### config.mk
export PLATFORM = asap7
export DESIGN_NAME = uart_rx_fifo
export DESIGN_NICKNAME = d
export VERILOG_FILES = /design/src/rtl/uart_rx_fifo.sv
export SDC_FILE = /design/constraint.sdc
export NUM_CORES = 1
export LEC_CHECK = 0
export ABC_AREA = 1
export BUFFER_PORTS_ARGS = -buffer_cell BUFx4_ASAP7_75t_R
export CORE_AREA = 1 1 15 18
export CORNER = BC
export CTS_BUF_LIST = BUFx4_ASAP7_75t_R BUFx8_ASAP7_75t_R
export CTS_CLUSTER_DIAMETER = 50
export CTS_CLUSTER_SIZE = 30
export DETAILED_ROUTE_END_ITERATION = 8
export DIE_AREA = 0 0 16 19
export HOLD_SLACK_MARGIN = 5.0
export PLACE_DENSITY = 0.94
export SLEW_MARGIN = 30
export SYNTH_ARGS = -nofsm -noshare
export SYNTH_HDL_FRONTEND = slang
export SYNTH_SLANG_ARGS = --single-unit
### constraint.sdc
# times in ps, capacitances in fF
create_clock -name sys_clk -period 420 [get_ports sys_clk]
set_clock_uncertainty 20 [all_clocks]
set_input_delay 42 -clock sys_clk [delete_from_list [all_inputs] [get_ports sys_clk]]
set_output_delay 42 -clock sys_clk [all_outputs]
set_load 0.5 [all_outputs]
### src/rtl/uart_rx_fifo.sv
// UART 8N1 receiver feeding a first-word-fall-through receive FIFO.
// Latency: byte appears on rx_data/rx_valid one cycle after its stop-bit sample.
// Backpressure: rx_ready pops the head; a full FIFO drops new bytes and pulses overflow.
module uart_rx_fifo #(
    parameter int CLKS_PER_BIT = 234,
    parameter int FIFO_DEPTH   = 16
) (
    input  logic                          sys_clk,
    input  logic                          reset_n,
    input  logic                          uart_rxd,
    output logic [7:0]                    rx_data,
    output logic                          rx_valid,
    input  logic                          rx_ready,
    output logic                          frame_err,
    output logic                          overflow,
    output logic [$clog2(FIFO_DEPTH):0]   fifo_count
);

    localparam int          AW        = $clog2(FIFO_DEPTH);
    localparam logic [15:0] HALF_LOAD = 16'(CLKS_PER_BIT / 2 - 1);
    localparam logic [15:0] BIT_LOAD  = 16'(CLKS_PER_BIT - 1);
    localparam logic [AW:0] DEPTH_CNT = (AW + 1)'(FIFO_DEPTH);

    typedef enum logic [2:0] {
        S_IDLE,
        S_START,
        S_DATA,
        S_STOP,
        S_BREAK
    } state_t;

    // ------------------------------------------------------------------
    // Reset synchronizer: assertion is immediate, release waits two edges.
    // ------------------------------------------------------------------
    logic [1:0] rst_sync_q, rst_sync_d;
    logic       rst_n_s;

    // Shift a constant one in behind a released reset.
    always_comb begin
        rst_sync_d = {rst_sync_q[0], 1'b1};
    end

    // Reset synchronizer register, cleared directly by the external reset.
    always_ff @(posedge sys_clk or negedge reset_n) begin
        if (!reset_n) rst_sync_q <= 2'b00;
        else          rst_sync_q <= rst_sync_d;
    end

    assign rst_n_s = rst_sync_q[1];

    // ------------------------------------------------------------------
    // Serial line synchronizer; idle line is high so flops reset to one.
    // ------------------------------------------------------------------
    logic [1:0] rxd_sync_q, rxd_sync_d;
    logic       rxd_s;

    // Two-stage shift of the asynchronous serial input.
    always_comb begin
        rxd_sync_d = {rxd_sync_q[0], uart_rxd};
    end

    // Synchronizer register.
    always_ff @(posedge sys_clk or negedge rst_n_s) begin
        if (!rst_n_s) rxd_sync_q <= 2'b11;
        else          rxd_sync_q <= rxd_sync_d;
    end

    assign rxd_s = rxd_sync_q[1];

    // ------------------------------------------------------------------
    // Receive FSM: half-bit delay to the start-bit centre, then one full
    // bit time between samples.
    // ------------------------------------------------------------------
    state_t      state_q, state_d;
    logic [15:0] cnt_q, cnt_d;
    logic [2:0]  idx_q, idx_d;
    logic [7:0]  shreg_q, shreg_d;
    logic        push_req;
    logic        frame_err_q, frame_err_d;
    logic        cnt_zero;

    assign cnt_zero = (cnt_q == 16'd0);

    // Next-state, bit counter, sample capture and stop-bit outcome.
    always_comb begin
        state_d     = state_q;
        cnt_d       = cnt_q;
        idx_d       = idx_q;
        shreg_d     = shreg_q;
        push_req    = 1'b0;
        frame_err_d = 1'b0;
        case (state_q)
            S_IDLE: begin
                if (!rxd_s) begin
                    cnt_d   = HALF_LOAD;
                    state_d = S_START;
                end
            end
            S_START: begin
                if (!cnt_zero) begin
                    cnt_d = cnt_q - 16'd1;
                end else if (!rxd_s) begin
                    cnt_d   = BIT_LOAD;
                    idx_d   = 3'd0;
                    state_d = S_DATA;
                end else begin
                    // Line went back high before mid start bit: a glitch.
                    state_d = S_IDLE;
                end
            end
            S_DATA: begin
                if (!cnt_zero) begin
                    cnt_d = cnt_q - 16'd1;
                end else begin
                    shreg_d[idx_q] = rxd_s;
                    cnt_d          = BIT_LOAD;
                    if (idx_q == 3'd7) state_d = S_STOP;
                    else               idx_d   = idx_q + 3'd1;
                end
            end
            S_STOP: begin
                if (!cnt_zero) begin
                    cnt_d = cnt_q - 16'd1;
                end else if (rxd_s) begin
                    push_req = 1'b1;
                    state_d  = S_IDLE;
                end else begin
                    // Bad stop bit: discard and wait out a possible break.
                    frame_err_d = 1'b1;
                    state_d     = S_BREAK;
                end
            end
            S_BREAK: begin
                if (rxd_s) state_d = S_IDLE;
            end
            default: state_d = S_IDLE;
        endcase
    end

    // FSM and datapath registers.
    always_ff @(posedge sys_clk or negedge rst_n_s) begin
        if (!rst_n_s) begin
            state_q     <= S_IDLE;
            cnt_q       <= 16'd0;
            idx_q       <= 3'd0;
            shreg_q     <= 8'h00;
            frame_err_q <= 1'b0;
        end else begin
            state_q     <= state_d;
            cnt_q       <= cnt_d;
            idx_q       <= idx_d;
            shreg_q     <= shreg_d;
            frame_err_q <= frame_err_d;
        end
    end

    // ------------------------------------------------------------------
    // Receive FIFO (first-word fall-through, no write bypass).
    // ------------------------------------------------------------------
    logic [7:0]    mem_q [FIFO_DEPTH];
    logic [AW-1:0] wr_ptr_q, wr_ptr_d;
    logic [AW-1:0] rd_ptr_q, rd_ptr_d;
    logic [AW:0]   count_q, count_d;
    logic          overflow_q, overflow_d;
    logic          pop, full, wr_en;

    assign rx_valid = (count_q != '0);
    assign full     = (count_q == DEPTH_CNT);
    assign pop      = rx_valid & rx_ready;

    // Pointer and occupancy update; a pop frees the slot a full-FIFO push needs.
    always_comb begin
        wr_en      = push_req & (~full | pop);
        overflow_d = push_req & full & ~pop;
        wr_ptr_d   = wr_ptr_q;
        rd_ptr_d   = rd_ptr_q;
        count_d    = count_q;
        if (wr_en) wr_ptr_d = wr_ptr_q + AW'(1);
        if (pop)   rd_ptr_d = rd_ptr_q + AW'(1);
        if (wr_en && !pop)      count_d = count_q + (AW + 1)'(1);
        else if (!wr_en && pop) count_d = count_q - (AW + 1)'(1);
    end

    // FIFO control registers.
    always_ff @(posedge sys_clk or negedge rst_n_s) begin
        if (!rst_n_s) begin
            wr_ptr_q   <= '0;
            rd_ptr_q   <= '0;
            count_q    <= '0;
            overflow_q <= 1'b0;
        end else begin
            wr_ptr_q   <= wr_ptr_d;
            rd_ptr_q   <= rd_ptr_d;
            count_q    <= count_d;
            overflow_q <= overflow_d;
        end
    end

    // Storage array; contents are don't-care until written, reads are masked.
    always_ff @(posedge sys_clk) begin
        if (wr_en) mem_q[wr_ptr_q] <= shreg_q;
    end

    assign rx_data    = rx_valid ? mem_q[rd_ptr_q] : 8'h00;
    assign frame_err  = frame_err_q;
    assign overflow   = overflow_q;
    assign fifo_count = count_q;

endmodule
# Word-level counts from Yosys, hierarchy flattened
# Memories as Yosys holds them, arrays and structs flattened.
# Index checks and enable logic that the tools add are counted.
# word_totals
ram_bits	128
n_memories	1
elab_cells	92
register_bits	49
# mem_list
name	depth	width	read_ports	rd_ports_with_merged_regs	write_ports	line_no	rtl
mem_q	16	8	1	0	1	160	logic [7:0] mem_q [FIFO_DEPTH];
# classes
addsub	6
magnitude_cmp	2
n_bitwise	7
muxes	34
eq_ne	16
reduce_logical	15
# ops
op	count
16-bit two-way mux	5
16-bit case mux with 4 select lines	1
3-bit two-way mux	11
2-bit inequality test (second input constant)	9
16-bit logical NOT	1
16-bit by 1-bit subtractor with 16-bit output (second input constant)	1
3-bit case mux with 5 select lines	1
5-bit two-way mux	2
1-bit two-way mux	9
4-bit by 1-bit adder with 4-bit output (second input constant)	2
8-bit bitwise mux	1
8-bit two-way mux	1
3-bit by 2-bit equality test with 1-bit output (second input constant)	2
3-bit equality test (second input constant)	2
3-bit case mux with 2 select lines	1
6-bit AND reduction	1
5-bit by 1-bit adder with 5-bit output (second input constant)	1
5-bit equality test (second input constant)	1
5-bit AND reduction	1
5-bit nonzero test	1
5-bit by 1-bit subtractor with 5-bit output (second input constant)	1
1-bit bitwise AND	4
3-bit by 4-bit < comparator with 1-bit output (second input constant)	1
4-bit AND reduction	1
14 further kinds	19

# Logic depth before layout (Yosys ltp)
# Gate-level depths: netlist of run 1.
# logic_depth
word_depth	8
mapped_depth	14
mapped_depth_nobuf	14

# Worst setup path before layout of run 1
# OpenSTA, ideal clock, no wires.
# synth_timing
path_kind	register -> register
startpoint	register cnt_q[0]
endpoint	register count_q[3] (netlist: fifo_count[3])
period_less_slack_ps	347.0
stages_incl_launch_ff	15
path_slack_ps	73.0
setup_ps	14.7
t_arrival_ps	312.3
required_ps	385.3
path_buffers	0
cell_sequence	DFFASRHQNx1 -> NAND2x2 -> NOR2x2 -> NAND2x2 -> NOR2x2 -> NAND2x2 -> NOR2x2 -> NAND2x1 -> INVx1 -> FAx1 -> FAx1 -> INVx1 -> NAND2x1 -> NAND2x1 -> XOR2x2
# synth_between
elab_chain_cells	7
elab_cells_between_ends	9
cone_classes	mux: 3; bitwise: 1; reduce/logical: 5
# synth_lines
element	line_no	rtl
start, declared	75	logic [15:0] cnt_q, cnt_d;
start signal, assigned	150	cnt_q <= cnt_d;
16-bit logical NOT *	82	assign cnt_zero = (cnt_q == 16'd0);
1-bit two-way mux *	122	if (!cnt_zero) begin
1-bit two-way mux *	92	case (state_q)
1-bit bitwise AND *	173	wr_en = push_req & (~full | pop);
1-bit logical NOT	181	else if (!wr_en && pop) count_d = count_q - (AW + 1)'(1);
1-bit logical AND	181	
2-bit nonzero test (no source line)	-	
end signal, assigned	194	count_q <= count_d;
end, declared	163	logic [AW:0] count_q, count_d;
# Mark *: on every way between the ends. The rest lies on a longest branch, timed or not.
# A chain may end at the register's enable or synchronous reset.

# Worst setup path after layout of run 1
# layout_timing
startpoint	register rd_ptr_q[0]
endpoint	output port rx_data[5]
# layout_between
elab_chain_cells	2
# layout_lines
element	line_no	rtl
start, declared	162	logic [AW-1:0] rd_ptr_q, rd_ptr_d;
start signal, assigned	193	rd_ptr_q <= rd_ptr_d;
memory 16 x 8 bit	-	
8-bit two-way mux	204	assign rx_data = rx_valid ? mem_q[rd_ptr_q] : 8'h00;
end, declared	11	output logic [7:0] rx_data,
# No other way between the ends.

==> results by group, run 1 <==
Status
  • Status: finished clean

Floorplanning
  • Die Y-Extent: 19 um
  • Total number of placement rows: 62
  • Area of the core region: 233 sq um
  • Floorplan die width: 16 um
  • Area of the die: 304 sq um
  • Count of pins on the block boundary: 20
  • Starting density of the core: 64.5%

Power and ir drop
  • Overall Power: 1.67 mW
  • Worst-case vdd ir drop: 0.00551 V
  • Leakage dissipation: 92.2 nW
  • Power per cell area: 10500 nW/um^2

Synthesis
  • Post-synth ARST share: 27.7%
  • Top flip-flop cell by instance count after synthesis: DFFHQNx1_ASAP7_75t_R
  • Count of mapped cells out of synthesis: 1155
  • Cell area after synthesis: 150 sq um
  • Commonest cells in the netlist: OAI21x1_ASAP7_75t_R, INVx1_ASAP7_75t_R, NAND2x1_ASAP7_75t_R, DFFHQNx1_ASAP7_75t_R, AO21x1_ASAP7_75t_R
  • Total number of yosys warnings: 1
  • Post-synthesis sequential area ratio: 37.2%
  • Top cell type's share of synthesized area: 24.8%
  • Most area-consuming cells after synthesis: DFFHQNx1_ASAP7_75t_R, OAI21x1_ASAP7_75t_R, DFFASRHQNx1_ASAP7_75t_R
  • Distinct cell type count of the synthesized netlist: 36
  • Mean Syn Cell Area: 0.130 sq um
  • Most frequent cell after synthesis: OAI21x1_ASAP7_75t_R
  • Cell taking the most area after synthesis: DFFHQNx1_ASAP7_75t_R
  • Synthesis-stage register bit count: 177

STA
  • Post-layout min period: 395 ps
  • Setup-failing EPs final: 0
  • Worst max-slew margin expressed relative to the limit: 47.5%
  • Slew @ Worst Pin: 168 ps
  • Final worst hold slack: 10.4 ps
  • Total negative slack: 0 ps
  • Part of the cycle the worst path needs: 94.1%
  • Max-slew violation count: 0
  • RSZ-0062 raised after global routing: false
  • Highest attainable clock frequency: 2530 MHz
  • Number of hold violations in the final report: 0

Route
  • Post-route DRC violation count: 0
  • Via count of the routed design: 9906
  • WL/cell: 2.09 um
  • Number of nets with antenna violations after routing: 0
  • Initial DRC count: 176
  • Wire length after detailed routing: 2800 um
  • Vias per inst: 7.39
  • Detailed Routing Iterations Pass 1: 4

CTS
  • TritonCTS clock tree: done
  • Count of buffers added by post-CTS timing repair for setup: 0
  • Worst skew pair latency: 60 ps
  • Buffer type at the clock tree root: BUFx4_ASAP7_75t_R
  • Number of H-tree levels: 4
  • Clock-pin transition on the worst setup and hold timing paths: 15 ps
  • Clock buffer count from CTS: 17
  • Max Root-Sink Buffers: 2
  • Number of clock sinks seen by CTS: 177

Finish
  • Number of standard cells in the final layout excluding fillers: 1340
  • Final Util: 67.9%
  • Post-layout net count: 1209
  • Diode count: 0
  • Fraction of final layout cells sized beyond drive strength 1: 15.0%
  • Synth-to-Final Area Change: 5.19%

Worst setup path
  • Critical Path Max Stage Delay: 85 ps
  • Crit end category: output pin
  • Worst setup path class: flop to output pin
  • Worst EP required: 358 ps
  • Slowest library cell on the worst path: DFFASRHQNx1_ASAP7_75t_R
  • Setup slack on the worst flop-to-flop path: 42 ps
  • Crit-path max FO: 33
  • Sort of element at the start of the critical path: flop
  • Arr. time, crit path: 333 ps
  • Critical-path cell list: NOR2x1 > BUFx3 > NAND2x1 > AND2x2 > OAI21x1 > INVx1 > AO221x1 > AOI21x1 > BUFx4

Min path
  • Type of the most critical hold path: input port to flop

Global route
  • Number of global-route vias before repair: 9185
  • Maximum number of pins on one net before global-route repair: 35
  • Leftover overflow at the end of global routing: 0
  • Global-route total usage across every layer: 11.4%
  • First-pass GRT wire length: 4510 um

Placement
  • Detailed placement HPWL: 1990 um
  • Number of port buffers: 19
  • Final weighted congestion in routability-driven placement: 0.599
  • Placed cell count: 1298

Job
  • Max-cap violations: 0
through the flow:
stage | cell area [sq um] | setup slack [ps]
floorplan | 153 | 73.0
global placement | 153 | 60.0
detailed placement | 153 | 47.9
CTS | 158 | 33.6
global route | 158 | 25.0
finish | 158 | 24.9
cells in the final DEF (no fill, tap or decap), types with 4 or more instances in the layout:
cell and count:
OAI21x1_ASAP7_75t_R 225, INVx1_ASAP7_75t_R 192, NAND2x1_ASAP7_75t_R 139, DFFHQNx1_ASAP7_75t_R 128, AO21x1_ASAP7_75t_R 84, NAND3x1_ASAP7_75t_R 66, TIEHIx1_ASAP7_75t_R 50, DFFASRHQNx1_ASAP7_75t_R 49
AOI21x1_ASAP7_75t_R 35, NOR2x1_ASAP7_75t_R 28, OA21x2_ASAP7_75t_R 26, BUFx4_ASAP7_75t_R 22, BUFx3_ASAP7_75t_R 19, BUFx8_ASAP7_75t_R 18, NAND2x2_ASAP7_75t_R 16, AND3x1_ASAP7_75t_R 13
INVx2_ASAP7_75t_R 13, OA211x2_ASAP7_75t_R 12, XOR2x2_ASAP7_75t_R 12, AND2x2_ASAP7_75t_R 11, BUFx2_ASAP7_75t_R 10, NOR2x2_ASAP7_75t_R 9, AO221x1_ASAP7_75t_R 8, INVx3_ASAP7_75t_R 7
OR4x1_ASAP7_75t_R 5, NOR3x1_ASAP7_75t_R 4
worst paths after layout:
kind,cells past startpoint,startpoint,end
min reg2reg,1,rxd_sync_q[0],rxd_sync_q[1]
min,5,rx_ready,overflow
max in group asynchronous,2,rst_sync_q[1],rd_ptr_q[1]
min in group asynchronous,6,reset_n,rst_sync_q[1]
max reg2reg,14,cnt_q[0],fifo_count[3]
max,9,rd_ptr_q[0],rx_data[5]
state kept, by name, indices dropped and copies added, names as in the netlist, 3 cells and up:
| signal | count |
|---|---|
| state_q | 3 |
| idx_q | 3 |
| shreg_q | 8 |
| mem_q | 128 |
| wr_ptr_q | 4 |
| fifo_count | 5 |
| rd_ptr_q | 4 |
| cnt_q | 16 |
logic make-up (layout without fill, tap and decap cells):
kind of cell	after synthesis	count (layout)	synth area share [%]
AND/OR/NAND/NOR	298	298	22.0
AO/OA/AOI/OAI	393	393	28.8
adder cells (fa/ha/maj)	2	2	0.271
other	1	50	0.0291
buffers and inverters	272	284	10.4
XOR/XNOR	12	12	1.28
flip-flops	177	177	37.2
metal layers:
metal,global-route usage (%),routed length [um],up-vias
M1,-,-,3768
M2,24.0,888,5429
M3,25.8,1550,670
M4,2.43,311,39
M5,2.56,54,0
M6,0,0,0
M7,0,0,-
cell type report:
class,instances,area [sq um]
tap,124,3.62
timing repair buffer,48,4.33
inverter,204,9.17
clock inverter,11,0.802
multi-input combinational,705,78.8
tie,50,2.19
clock buffer,21,3.46
fill,1008,74.9
sequential,177,55.9
where the power goes:
group	total [mW]	switching, mW	internal (mW)
Combinational	0.577	0.314	0.263
Sequential	0.634	0.0288	0.606
Clock	0.458	0.234	0.223
critical path: cells and delay by family, from the launching register on:
| family | cells | cell delay (ps) |
|---|---|---|
| AOI/OAI and AO/OA | 3 | 40 |
| buffers and inverters | 3 | 68 |
| DFF | 1 | 85 |
| and+or+nand+nor | 3 | 60 |
repair_timing:
| action | CTS | global route |
|---|---|---|
| hold buffers | 10 | 0 |
| endpoints found under the hold margin | 4 | 0 |
| gates resized for setup | 0 | 0 |
Note: power is estimated with default switching activity, not from simulation.
==> run 2: changes to the inputs <==
--- a/config.mk
+++ b/config.mk
@@ -7,15 +7,14 @@
 export LEC_CHECK = 0
 export ABC_AREA = 1
 export BUFFER_PORTS_ARGS = -buffer_cell BUFx4_ASAP7_75t_R
-export CORE_AREA = 1 1 15 18
+export CORE_AREA = 1 1 19 14.7
 export CORNER = BC
-export CTS_BUF_LIST = BUFx4_ASAP7_75t_R BUFx8_ASAP7_75t_R
 export CTS_CLUSTER_DIAMETER = 50
 export CTS_CLUSTER_SIZE = 30
 export DETAILED_ROUTE_END_ITERATION = 8
-export DIE_AREA = 0 0 16 19
+export DIE_AREA = 0 0 20 15.7
 export HOLD_SLACK_MARGIN = 5.0
-export PLACE_DENSITY = 0.94
+export PLACE_DENSITY = 0.92
 export SLEW_MARGIN = 30
 export SYNTH_ARGS = -nofsm -noshare
 export SYNTH_HDL_FRONTEND = slang
==> run 2 against run 1 <==
Against the previous run:
- clock-buffer cell count grew 4
- die area grew 3.3%
- sequential share of layout area shrank 0.39 points
- combinational power grew 3%
- final cell count shrank 1.6%
- non-clock buffer count grew 3
- critical endpoint is now rx_data[0]
==> results by group, run 2 (synthesis results as in run 1) <==
Status
  • Status: finished clean

Route
  • Number of nets with antenna violations after routing: 0
  • Vias per inst: 7.58
  • Via count of the routed design: 9993
  • Initial DRC count: 212
  • WL/cell: 2.11 um
  • Wire length after detailed routing: 2790 um
  • Post-route DRC violation count: 0
  • Detailed Routing Iterations Pass 1: 4

Job
  • Max-cap violations: 0

CTS
  • Worst skew pair latency: 65 ps
  • Number of H-tree levels: 4
  • TritonCTS clock tree: done
  • Number of clock sinks seen by CTS: 177
  • Clock-pin transition on the worst setup and hold timing paths: 14 ps
  • Number of buffers inserted by hold repair at cts: 11
  • Max Root-Sink Buffers: 2
  • Count of buffers added by post-CTS timing repair for setup: 0
  • Post-cts resize count: 0
  • Clock buffer count from CTS: 17
  • Buffer type at the clock tree root: BUFx4_ASAP7_75t_R

Placement
  • Detailed placement HPWL: 1940 um
  • Final weighted congestion in routability-driven placement: 0.572
  • Number of port buffers: 19

Global route
  • Leftover overflow at the end of global routing: 0
  • First-pass GRT wire length: 4490 um
  • Maximum number of pins on one net before global-route repair: 33
  • Global-route total usage across every layer: 11.1%
  • Number of global-route vias before repair: 9058

Worst setup path
  • Setup slack on the worst flop-to-flop path: 47 ps
  • Arr. time, crit path: 315 ps
  • Sort of element at the start of the critical path: flop
  • Worst EP required: 358 ps
  • Crit-path max FO: 26
  • Crit end category: output pin
  • Worst setup path class: flop to output pin

Power and ir drop
  • Overall Power: 1.85 mW
  • Leakage dissipation: 94.9 nW
  • Switching pwr: 599 uW
  • Power per cell area: 11600 nW/um^2
  • Worst-case vdd ir drop: 0.00486 V
  • Fraction of power consumed by sequential logic: 33.8%
  • Combinational share of power: 32.0%
  • Clock network fraction of total power: 34.3%
  • Cell Int Power: 1.25 mW
  • Sw Ratio: 32.3%

Floorplanning
  • Total number of placement rows: 50
  • Floorplan die width: 20 um
  • Area of the die: 314 sq um
  • Count of pins on the block boundary: 20
  • Starting density of the core: 62.2%
  • Die Y-Extent: 15.7 um
  • Area of the core region: 242 sq um

Finish
  • Register ranked first by flip-flop count: mem_q
  • Most frequent cells in the layout: OAI21x1_ASAP7_75t_R, INVx1_ASAP7_75t_R, NAND2x1_ASAP7_75t_R
  • Fraction of final layout cells sized beyond drive strength 1: 15.3%
  • Leading registers by flop count: mem_q (128), cnt_q (16), shreg_q (8)
  • Post-layout net count: 1212
  • Diode count: 0
  • Final Util: 66.1%
  • Synth-to-Final Area Change: 6.36%
  • FILL cells: 1099
  • Leading cell type in the layout, fill and taps excluded: OAI21x1_ASAP7_75t_R
  • Largest register FFs: 128

STA
  • Highest attainable clock frequency: 2650 MHz
  • Part of the cycle the worst path needs: 89.8%
  • Number of hold violations in the final report: 0
  • Total negative slack: 0 ps
  • Max-slew violation count: 0
  • Worst max-slew margin expressed relative to the limit: 42.6%
  • RSZ-0062 raised after global routing: false
  • Setup-failing EPs final: 0
  • Post-layout min period: 377 ps
  • Slew @ Worst Pin: 184 ps

Min path
  • Type of the most critical hold path: flop to flop
-- run 2: changes by cell type in the layout (fill, tap and decap cells not counted), sizes merged --
cell     change
BUF          +7
CKINVDC      +1
INV          -5
-- run 2: area by class of cell --
cell class | count | area [sq um] | area share, %
Clock inverter | 7 | 0.860 | 0.538
Tap cell | 100 | 2.92 | 1.82
Timing Repair Buffer | 51 | 4.75 | 2.97
Clock buffer | 25 | 5.42 | 3.39
Inverter | 204 | 9.17 | 5.73
Tie cell | 50 | 2.19 | 1.37
Multi-Input combinational cell | 705 | 78.8 | 49.3
Sequential cell | 177 | 55.9 | 34.9
-- run 2: through the flow --
stage | hold WS, ps | instances | cell area (sq um) | setup slack (ps)
3_5_place_dp | 11.9 | 1276 | 153 | 53.3
2_1_floorplan | 5.10 | 1204 | 153 | 73.0
6_report | 8.17 | 1319 | 160 | 42.9
5_1_grt | 6.12 | 1319 | 160 | 32.0
3_3_place_gp | 11.4 | 1276 | 153 | 58.4
4_1_cts | 6.23 | 1319 | 160 | 47.4
-- run 2: power by group through the flow --
stage,combinational [mW],sequential (mW),clock (mW)
after floorplan,0.468,0.640,0
after global placement,0.583,0.644,0
after detailed placement,0.584,0.644,0
after CTS,0.588,0.626,0.634
after global routing,0.613,0.627,0.655
final,0.592,0.626,0.634
-- run 2: final timing paths --
path                               start  depth (start not counted)       endpoint
setup / recovery             rd_ptr_q[0]                          9     rx_data[0]
hold / removal             rst_sync_q[0]                          1  rst_sync_q[1]
setup reg to reg                cnt_q[0]                         14  fifo_count[3]
hold reg to reg            rst_sync_q[0]                          1  rst_sync_q[1]
max in group asynchronous  rst_sync_q[1]                          2    rd_ptr_q[2]
min in group asynchronous        reset_n                          6  rst_sync_q[1]
-- run 2: critical path, cell delays in order (launching register included) --
cell and delay [ps]:
DFFASRHQNx1_ASAP7_75t_R 48, BUFx3_ASAP7_75t_R 30, INVx1_ASAP7_75t_R 34, BUFx6f_ASAP7_75t_R 31, AO21x1_ASAP7_75t_R 24, OA21x2_ASAP7_75t_R 14, AOI21x1_ASAP7_75t_R 12, OAI21x1_ASAP7_75t_R 9
AOI21x1_ASAP7_75t_R 14, BUFx4_ASAP7_75t_R 21
-- run 2: routing by layer --
metal / wire (um) / part of all wire (%) / GRT usage [%] / vias to the layer above
M7: 0 / 0 / 0 / -
M1: - / - / - / 3773
M4: 342 / 12 / 2.62 / 40
M3: 1390 / 50 / 22.1 / 655
M2: 1030 / 37 / 27.5 / 5523
M5: 27 / 0.97 / 1.71 / 2
M6: 0 / 0 / 0 / 0
==> run 3: changes to the inputs <==
--- a/config.mk
+++ b/config.mk
@@ -9,6 +9,7 @@
 export BUFFER_PORTS_ARGS = -buffer_cell BUFx4_ASAP7_75t_R
 export CORE_AREA = 1 1 19 14.7
 export CORNER = BC
+export CTS_BUF_LIST = BUFx16f_ASAP7_75t_R
 export CTS_CLUSTER_DIAMETER = 50
 export CTS_CLUSTER_SIZE = 30
 export DETAILED_ROUTE_END_ITERATION = 8
==> constraint.sdc (replaced) <==
# times in ps, capacitances in fF
create_clock -name sys_clk -period 360 [get_ports sys_clk]
set_clock_uncertainty 20 [all_clocks]
set_input_delay 36 -clock sys_clk [delete_from_list [all_inputs] [get_ports sys_clk]]
set_output_delay 36 -clock sys_clk [all_outputs]
set_load 0.5 [all_outputs]
==> run 3 against run 2 <==
Against the previous run:
- global-route usage grew 0.23 points
- first-iteration DRC count grew 20%
- combinational power grew 15%
- sequential cell count is the same
- non-clock buffer count grew 8
- hold slack gained 3.2 ps
- register-to-register slack lost 25 ps
- sequential power grew 18%
- clock-buffer cell count shrank 8
- critical path depth is the same
- die area is the same
- largest cell class unchanged
==> results by group, run 3 (synthesis results as in run 1) <==
Finish
  • Diode count: 0
  • Most frequent cells in the layout: OAI21x1_ASAP7_75t_R, INVx1_ASAP7_75t_R, NAND2x1_ASAP7_75t_R
  • FILL cells: 1107
  • Largest register FFs: 128
  • Leading registers by flop count: mem_q (128), cnt_q (16), shreg_q (8)
  • Final standard cell area without fillers: 161 sq um
  • Fraction of final layout cells sized beyond drive strength 1: 15.6%
  • Register ranked first by flip-flop count: mem_q
  • Final Util: 66.5%
  • Post-layout net count: 1220
  • Leading cell type in the layout, fill and taps excluded: OAI21x1_ASAP7_75t_R
  • Synth-to-Final Area Change: 6.95%

Route
  • Wire length after detailed routing: 2840 um
  • M2 Routed Length: 1010 um
  • Via count of the routed design: 10100
  • Post-route DRC violation count: 0
  • DR WL M3: 1390 um
  • WL/cell: 2.14 um
  • Detailed Routing Iterations Pass 1: 4
  • Max Used Layer: M7
  • Initial DRC count: 254
  • Routed wl M4: 384 um
  • Vias per inst: 7.60
  • Number of nets with antenna violations after routing: 0

Placement
  • Detailed placement HPWL: 1950 um
  • Number of port buffers: 19
  • Cell Area, Placed: 154 sq um
  • Final weighted congestion in routability-driven placement: 0.577
  • Worst slack after detailed placement: 18.7 ps

STA
  • Setup-failing EPs final: 0
  • Slew @ Worst Pin: 132 ps
  • RSZ-0062 raised after global routing: false
  • Part of the cycle the worst path needs: 97.3%
  • Worst max-slew margin expressed relative to the limit: 58.6%
  • Highest attainable clock frequency: 2850 MHz
  • Total negative slack: 0 ps
  • Number of hold violations in the final report: 0
  • Max-slew violation count: 0
  • Post-layout min period: 350 ps
  • Min setup slack post-route: 9.61 ps

Power and ir drop
  • Leakage dissipation: 96.3 nW
  • Overall Power: 2.18 mW
  • Fraction of power consumed by sequential logic: 33.9%
  • Sw Ratio: 32.8%
  • Worst-case vdd ir drop: 0.00729 V
  • Cell Int Power: 1.47 mW
  • Clock network fraction of total power: 34.9%
  • Power per cell area: 13600 nW/um^2
  • Switching pwr: 716 uW
  • Combinational share of power: 31.2%

Floorplanning
  • Area of the die: 314 sq um
  • Area of the core region: 242 sq um
  • Starting density of the core: 62.2%
  • Floorplan die width: 20 um
  • Count of pins on the block boundary: 20
  • Total number of placement rows: 50
  • Die Y-Extent: 15.7 um

Worst setup path
  • Arr. time, crit path: 294 ps
  • Critical-path cell list: NOR2x1 > BUFx3 > NAND2x1 > AND2x2 > OAI21x1 > INVx1 > AO221x1 > AOI21x1 > BUFx4
  • Sort of element at the start of the critical path: flop
  • Crit end category: output pin
  • Critical Path Max Stage Delay: 71 ps
  • Crit-path max FO: 33
  • Slowest library cell on the worst path: DFFASRHQNx1_ASAP7_75t_R
  • Worst EP required: 304 ps
  • Worst setup path class: flop to output pin

CTS
  • Clock-pin transition on the worst setup and hold timing paths: 11 ps
  • TritonCTS clock tree: done
  • Number of clock sinks seen by CTS: 177
  • Buffer type at the clock tree root: BUFx16f_ASAP7_75t_R
  • Number of H-tree levels: 4
  • Max Root-Sink Buffers: 2
  • Worst skew pair latency: 49 ps
  • Clock buffer count from CTS: 17

Global route
  • First-pass GRT wire length: 4590 um
  • Leftover overflow at the end of global routing: 0
  • Global-route total usage across every layer: 11.3%
  • Maximum number of pins on one net before global-route repair: 34
  • Number of global-route vias before repair: 9330

Job
  • Max-cap violations: 0

Min path
  • Type of the most critical hold path: flop to flop

Status
  • Status: finished clean
## run 3: cell types whose count changed in the layout (fill, tap and decap cells not counted), sizes merged
cell and delta:
INV +9, CKINVDC -1
## run 3: cell type report
type                       count  area (sq um)  area share, %
multi-input combinational    705          78.8           49.0
sequential                   177          55.9           34.7
inverter                     204          9.17           5.70
timing repair buffer          59          5.54           3.44
clock buffer                  17          5.45           3.39
tap                          100          2.92           1.81
tie                           50          2.19           1.36
clock inverter                15         0.933          0.580
## run 3: worst paths after layout
| kind | start | endpoint | slack [ps] | cells after the start |
|---|---|---|---|---|
| worst max-delay path | rd_ptr_q[0] | rx_data[5] | 10 | 9 |
| worst min-delay path | rst_sync_q[0] | rst_sync_q[1] | 11 | 1 |
| worst max register to register | cnt_q[0] | fifo_count[3] | 22 | 14 |
| worst min register to register | rst_sync_q[0] | rst_sync_q[1] | 11 | 1 |
| max in group asynchronous | rst_sync_q[1] | rxd_sync_q[1] | 196 | 2 |
| min in group asynchronous | reset_n | rst_sync_q[0] | 20 | 6 |
## run 3: routing by layer
metal	GRT usage, %	vias to the layer above
M1	-	3789
M2	27.3	5510
M3	22.7	726
M4	2.77	56
M5	2.38	4
M6	0	2
M7	0	-
## run 3: power groups by stage
stage	combinational, mW	clock (mW)	sequential, mW
floorplan	0.546	0	0.747
global placement	0.669	0	0.758
detailed placement	0.673	0	0.759
CTS	0.677	0.764	0.741
global route	0.706	0.786	0.740
finish	0.682	0.762	0.740
## run 3: worst max-delay path: cells and delay by family (launching register included)
| family | cells | cell delay (ps) |
|---|---|---|
| AOI/OAI and AO/OA | 3 | 40 |
| DFF | 1 | 71 |
| buffers and inverters | 3 | 69 |
| and+or+nand+nor | 3 | 54 |
## run 3: through the flow
stage          hold slack [ps]  std cells
3_3_place_gp              11.4       1285
5_1_grt                   9.55       1327
3_5_place_dp              11.6       1285
2_1_floorplan           -0.903       1204
6_report                  11.4       1327
4_1_cts                   5.85       1326
## run 3: timing repair
| item | in CTS | in global routing |
|---|---|---|
| hold endpoints to repair | 4 | 0 |
| resized for setup | 0 | 0 |
| endpoints found under the setup margin | 0 | 1 |
| hold buffers | 9 | 0 |
| setup buffers | 0 | 1 |
